==> src/rtl/regfile_sb.sv <==
// -----------------------------------------------------------------------------
// regfile_sb : decode-stage register file with write bypass and RAW scoreboard
//
// This is the parametrised successor to the 32x32 register file for the
// pipelined MIPS core. It provides zero-latency reads and writes on the
// rising edge. A per-register busy bit is set when decode issues a producer
// and cleared when writeback retires it.
//
// Parameters
//   DATA_W   register width
//   ADDR_W   address width, NREG = 2**ADDR_W registers
//   N_RD     number of read ports (1..4)
//   ZERO_REG 1 = r0 reads 0, ignores writes and is never marked busy
//   BYPASS   1 = a same-cycle write to a read address is forwarded to that port
//
// Ports
//   i_clk, i_rst_n   clock; asynchronous active-low reset
//   i_raddr          N_RD packed read addresses, port k at [k*ADDR_W +: ADDR_W]
//   i_ren            per-port read valid, only used to qualify o_stall
//   o_rdata          N_RD packed read data, port k at [k*DATA_W +: DATA_W]
//   o_rbusy          per-port "address has a pending producer"
//   o_stall          OR over ports of i_ren & o_rbusy
//   i_we/i_waddr/i_wdata        writeback port
//   i_issue/i_issue_addr        destination of the instruction issued by decode
//   o_busy_cnt       registered count of pending registers (0..NREG)
// -----------------------------------------------------------------------------
module regfile_sb #(
    parameter int DATA_W   = 32,
    parameter int ADDR_W   = 5,
    parameter int N_RD     = 2,
    parameter int ZERO_REG = 1,
    parameter int BYPASS   = 1
) (
    input  logic                     i_clk,
    input  logic                     i_rst_n,
    input  logic [N_RD*ADDR_W-1:0]   i_raddr,
    input  logic [N_RD-1:0]          i_ren,
    output logic [N_RD*DATA_W-1:0]   o_rdata,
    output logic [N_RD-1:0]          o_rbusy,
    output logic                     o_stall,
    input  logic                     i_we,
    input  logic [ADDR_W-1:0]        i_waddr,
    input  logic [DATA_W-1:0]        i_wdata,
    input  logic                     i_issue,
    input  logic [ADDR_W-1:0]        i_issue_addr,
    output logic [ADDR_W:0]          o_busy_cnt
);

    localparam int unsigned NREG  = 1 << ADDR_W;
    localparam int          CNT_W = ADDR_W + 1;

    logic [DATA_W-1:0] regs_q [NREG];
    logic [NREG-1:0]   busy_q;
    logic [NREG-1:0]   busy_d;
    logic [CNT_W-1:0]  cnt_q;
    logic [CNT_W-1:0]  cnt_d;
    logic              we_eff;

    // Writes to r0 are dropped when it is hard-wired to zero.
    assign we_eff = i_we && !((ZERO_REG != 0) && (i_waddr == '0));

    // -------------------------------------------------------------------------
    // Register array
    // -------------------------------------------------------------------------
    always_ff @(posedge i_clk or negedge i_rst_n) begin
        if (!i_rst_n) begin
            for (int unsigned i = 0; i < NREG; i++) begin
                regs_q[i] <= '0;
            end
        end else if (we_eff) begin
            regs_q[i_waddr] <= i_wdata;
        end
    end

    // -------------------------------------------------------------------------
    // Scoreboard next state. A same-cycle issue beats the retiring write,
    // because the new producer has not written yet.
    // -------------------------------------------------------------------------
    always_comb begin
        busy_d = busy_q;
        cnt_d  = '0;
        for (int unsigned a = 0; a < NREG; a++) begin
            logic set_a;
            logic clr_a;
            set_a = i_issue && (i_issue_addr == ADDR_W'(a))
                    && !((ZERO_REG != 0) && (a == 0));
            clr_a = i_we && (i_waddr == ADDR_W'(a));
            if (set_a) begin
                busy_d[a] = 1'b1;
            end else if (clr_a) begin
                busy_d[a] = 1'b0;
            end
            cnt_d = cnt_d + CNT_W'(busy_d[a]);
        end
    end

    always_ff @(posedge i_clk or negedge i_rst_n) begin
        if (!i_rst_n) begin
            busy_q <= '0;
            cnt_q  <= '0;
        end else begin
            busy_q <= busy_d;
            cnt_q  <= cnt_d;
        end
    end

    assign o_busy_cnt = cnt_q;

    // -------------------------------------------------------------------------
    // Read ports (independent, combinational)
    // -------------------------------------------------------------------------
    for (genvar k = 0; k < N_RD; k++) begin : g_rd
        logic [ADDR_W-1:0] ra;
        logic              is_zero;
        logic              wr_hit;
        logic              iss_hit;

        assign ra      = i_raddr[k*ADDR_W +: ADDR_W];
        assign is_zero = (ZERO_REG != 0) && (ra == '0);
        assign wr_hit  = (BYPASS != 0) && i_we && (i_waddr == ra);
        assign iss_hit = i_issue && (i_issue_addr == ra);

        assign o_rdata[k*DATA_W +: DATA_W] = is_zero ? '0 :
                                             wr_hit  ? i_wdata :
                                                       regs_q[ra];

        // When the data is forwarded this cycle, the read does not stall.
        // If a new producer is issued to the same register in the same
        // cycle, the register stays busy and the read still stalls.
        assign o_rbusy[k] = busy_q[ra] & ~(wr_hit & ~iss_hit);
    end

    assign o_stall = |(i_ren & o_rbusy);

endmodule

==> config.mk <==
export PLATFORM = ihp-sg13g2
export DESIGN_NAME = regfile_sb
export DESIGN_NICKNAME = d
export VERILOG_FILES = /design/src/rtl/regfile_sb.sv
export SDC_FILE = /design/constraint.sdc
export NUM_CORES = 2
export LEC_CHECK = 0
export BUFFER_PORTS_ARGS = -buffer_cell sg13g2_buf_2
export CAP_MARGIN = 15
export CORE_ASPECT_RATIO = 0.9
export CORE_MARGIN = 17
export CORE_UTILIZATION = 43
export CTS_BUF_LIST = sg13g2_buf_16
export DETAILED_ROUTE_END_ITERATION = 16
export PLACE_DENSITY = 0.65
export SLEW_MARGIN = 20
export SYNTH_ARGS = -nofsm -noshare
export SYNTH_HDL_FRONTEND = slang
export SYNTH_SLANG_ARGS = --single-unit
==> constraint.sdc <==
create_clock -name i_clk -period 9.7 [get_ports i_clk]
set_input_delay 1.94 -clock i_clk [delete_from_list [all_inputs] [get_ports i_clk]]
set_output_delay 1.94 -clock i_clk [all_outputs]
set_load 0.005 [all_outputs]
==> impl_metrics.ini <==
[clock_tree]
clock_latency_ns = 0.42
cts.root.buffer_cell = sg13g2_buf_16
post_cts.repair.setup_buffers = 0
cts_tree = built
clock_pin_slew_worst_setup_and_hold_paths_ns = 0.02
postCtsResizedCells = 0
cts_hold_buf = 0
number_of_buffers_on_the_longest_clock_path = 4
cts-buffers-inserted = 178
htree_num_levels = 5
numClockSinks = 1030

[route]
wire_per_inst_um = 52.36
final_antenna_net_count = 0
metal3_wirelength_um = 120200
drt_pass1_iterations = 5
drt-initial-drc-count = 2245
post-route-drc-count = 0
detailroute.via_count = 37444
wl_metal2_um = 119000
wl_metal4_um = 5312
via_density_per_instance = 7.997
route.final.wire_length_um = 245200

[setup_path]
timing.critical_path.mode_cell = sg13g2_buf_1
cp_num_buf_inv = 10
path_cells = buf_2 -> buf_1 -> buf_1 -> buf_1 -> buf_1 -> buf_1 -> buf_1 -> buf_1 -> buf_1 -> mux4_1 -> mux4_1 -> nand2b_1 -> o21ai_1 -> nor2_1 -> a21oi_1 -> nor2_1 -> buf_2
cpLargestDelayFamily = buffers and inverters
worst_ep_required_time_ns = 7.76
r2r_start = busy_q[0]$_DFF_PN0_
crit-reg2reg-capture = o_busy_cnt[4]$_DFF_PN0_
rrSetupSlack_ns = 6.31
crit_path_start_kind = primary input
critPathLaunch = i_raddr[7]
worstRegToRegCells = 16
critical_path_depth = 17
termination_of_the_worst_setup_path = o_rdata[42]
timing.critical_path.slowest_stage_cell = sg13g2_buf_1
maximum_cell_stage_delay_along_the_critical_path_ns = 0.40
timing.critical_path.arrival_ns = 5.35
critical_path_class = primary input to output pin
cp-end-kind = output pin
cp_max_fo = 8

[layout]
n_antenna_cell = 0
finish.utilization_pct = 47.66
area_growth_pct = 9.877
final_net_count = 4740
multi_input_area_sq_um = 49630
seq_area_sq_um = 50460
n_fill_cell = 12829
layout-drive-gt1-share_pct = 6.877

[global_routing]
grt_use_total_pct = 11.08
first_global_vias = 40070
first_pass_grt_wire_length_um = 349700
total_grt_overflow = 0
grt_start_max_net_pins = 17
initial_antenna_violation_count = 1

[timing]
grt_setup_unrepaired = no
drv_slew = 0
setup-violations-final = 0
timing.setup.tns_ns = 0
timing.final.ws_setup_ns = 2.407
minimum_period_implied_by_the_final_worst_setup_slack_ns = 7.293
maxSlewHeadroom_pct = 35.81
final.setup_skew_ns = 0.004741
final_hold_viol_count = 0
max_slew.worst_pin.slew_ns = 1.610
fanout_violations = 1
post-route-period-util_pct = 75.19
timing.fmax_mhz = 137.1

[flow_run]
max_cap_violations = 0

[floorplan]
die_area_sq_um = 278600
io_pins = 131
floorplan.initialDensity_pct = 43.37
die-height_um = 502.4
core_sq_um = 241700
floorplan.die.width_um = 554.5
tap-cell-count = 0
rows = 123

[synth]
synth_warnings = 1
synth.ff_latch_count = 1030
synth_nets = 4239
netlist_area_sq_um = 104800
count_of_mapped_cells_out_of_synthesis = 4181
synthesized_area_per_cell_sq_um = 25.07
ys_types = 36
yosysSeqAreaShare_pct = 48.13
synth_top_cells_by_area = sg13g2_dfrbpq_1, sg13g2_mux4_1, sg13g2_mux2_1, sg13g2_buf_1, sg13g2_nor2_1
synth_flop_cell = sg13g2_dfrbpq_1
netlist_top_cells_count = sg13g2_mux2_1, sg13g2_dfrbpq_1, sg13g2_mux4_1, sg13g2_buf_1, sg13g2_nor2_1
synthDominantAreaCellType = sg13g2_dfrbpq_1
netlist.area_leader.share_pct = 48.13
yosysMostFrequentCell = sg13g2_mux2_1

[placed_design]
placement.io_buffers = 130
dp_slack_ns = 2.453
dp_hpwl_um = 180400
placer_congestion_estimate = 0.4934

[power_and_ir_drop]
p_leak_uw = 8.804
power.density_cell_area_nw_per_um2 = 120.4
ir_worst_vdd_uv = 4368

[status]
status = finished, violations left
violations = fanout limit

[hold_path]
hold_path_class = register to register
[per-stage QoR]
step | hold WS [ns] | area (sq um) | std cells | power [uW]
final | 0.3269 | 115200 | 4682 | 13870
after global routing | 0.3355 | 115200 | 4682 | 14290
after CTS | 0.3285 | 115200 | 4682 | 13840
after detailed placement | 0.3218 | 107100 | 4502 | 9820
after global placement | 0.3188 | 107100 | 4502 | 9780
after floorplan | 0.3069 | 104800 | 4181 | 9218
[routing by layer]
layer,vias up,GRT usage [%],part of all wire (%)
Metal1,18129,-,-
Metal2,18572,24.95,49
Metal3,717,19.56,49
Metal4,26,0.2072,2.2
Metal5,-,0.07670,0.23
[worst min path at each step]
stage,from,end,slack (ns),cells after the start
finish,regs_q[212]$_DFFE_PN0P_,regs_q[212]$_DFFE_PN0P_,0.33,1
global route,regs_q[616]$_DFFE_PN0P_,regs_q[616]$_DFFE_PN0P_,0.34,1
CTS,regs_q[697]$_DFFE_PN0P_,regs_q[697]$_DFFE_PN0P_,0.33,1
detailed placement,regs_q[697]$_DFFE_PN0P_,regs_q[697]$_DFFE_PN0P_,0.32,1
global placement,regs_q[566]$_DFFE_PN0P_,regs_q[566]$_DFFE_PN0P_,0.32,1
floorplan,regs_q[865]$_DFFE_PN0P_,regs_q[865]$_DFFE_PN0P_,0.31,1
[area by class of cell]
| type | count | share of cell area (%) |
|---|---|---|
| Clock buffer | 179 | 7.049 |
| Clock inverter | 1 | 0.006301 |
| Inverter | 94 | 0.4442 |
| Multi-Input combinational cell | 2520 | 43.08 |
| Sequential cell | 1030 | 43.80 |
| Timing Repair Buffer | 858 | 5.614 |
[power breakdown]
part           switching (uW)  total, uW  internal [uW]
registers                 423       7290           6870
logic                    1120       2520           1400
clock network            1360       4050           2690
total                    2900      13900          11000
[cell families (layout without fill, tap and decap cells)]
logic type	Yosys count	in the layout	share of synthesized area, %
xor gates and xnor gates	62	62	0.8585
muxes	1647	1647	39.38
and+or+nand+nor	461	461	3.702
DFF	1030	1030	48.13
AOI/OAI and AO/OA	350	350	3.387
buffers and inverters	631	1132	4.542
[cells in the final DEF, fill, tap and decap left out]
cell type	instances
sg13g2_buf_1	726
sg13g2_a221oi_1	23
sg13g2_inv_2	1
sg13g2_a22oi_1	98
sg13g2_nand2b_2	1
sg13g2_and2_1	14
sg13g2_nor2_2	1
sg13g2_buf_16	179
sg13g2_nand2b_1	71
sg13g2_nor2b_1	26
sg13g2_nand2_1	60
sg13g2_or2_1	12
sg13g2_nand2_2	1
sg13g2_xor2_1	25
sg13g2_mux4_1	571
sg13g2_nand3b_1	2
sg13g2_nor4_2	2
sg13g2_a21oi_1	109
sg13g2_a21oi_2	4
sg13g2_o21ai_1	101
sg13g2_buf_2	132
sg13g2_nand4_1	10
sg13g2_xnor2_1	37
sg13g2_a21o_1	15
sg13g2_nand3_1	36
sg13g2_nor2_1	179
sg13g2_dfrbpq_1	1030
sg13g2_nor4_1	10
sg13g2_nor2b_2	1
sg13g2_inv_1	94
sg13g2_mux2_1	1076
sg13g2_and4_1	4
sg13g2_or4_1	2
sg13g2_and3_1	4
sg13g2_nor3_1	21
sg13g2_or3_1	4
[sequential cells by signal, summed over array words and instances, names as in the netlist]
name        flops
regs_q        992
o_busy_cnt      6
busy_q         32
Note: power is estimated with default switching activity, not from simulation.
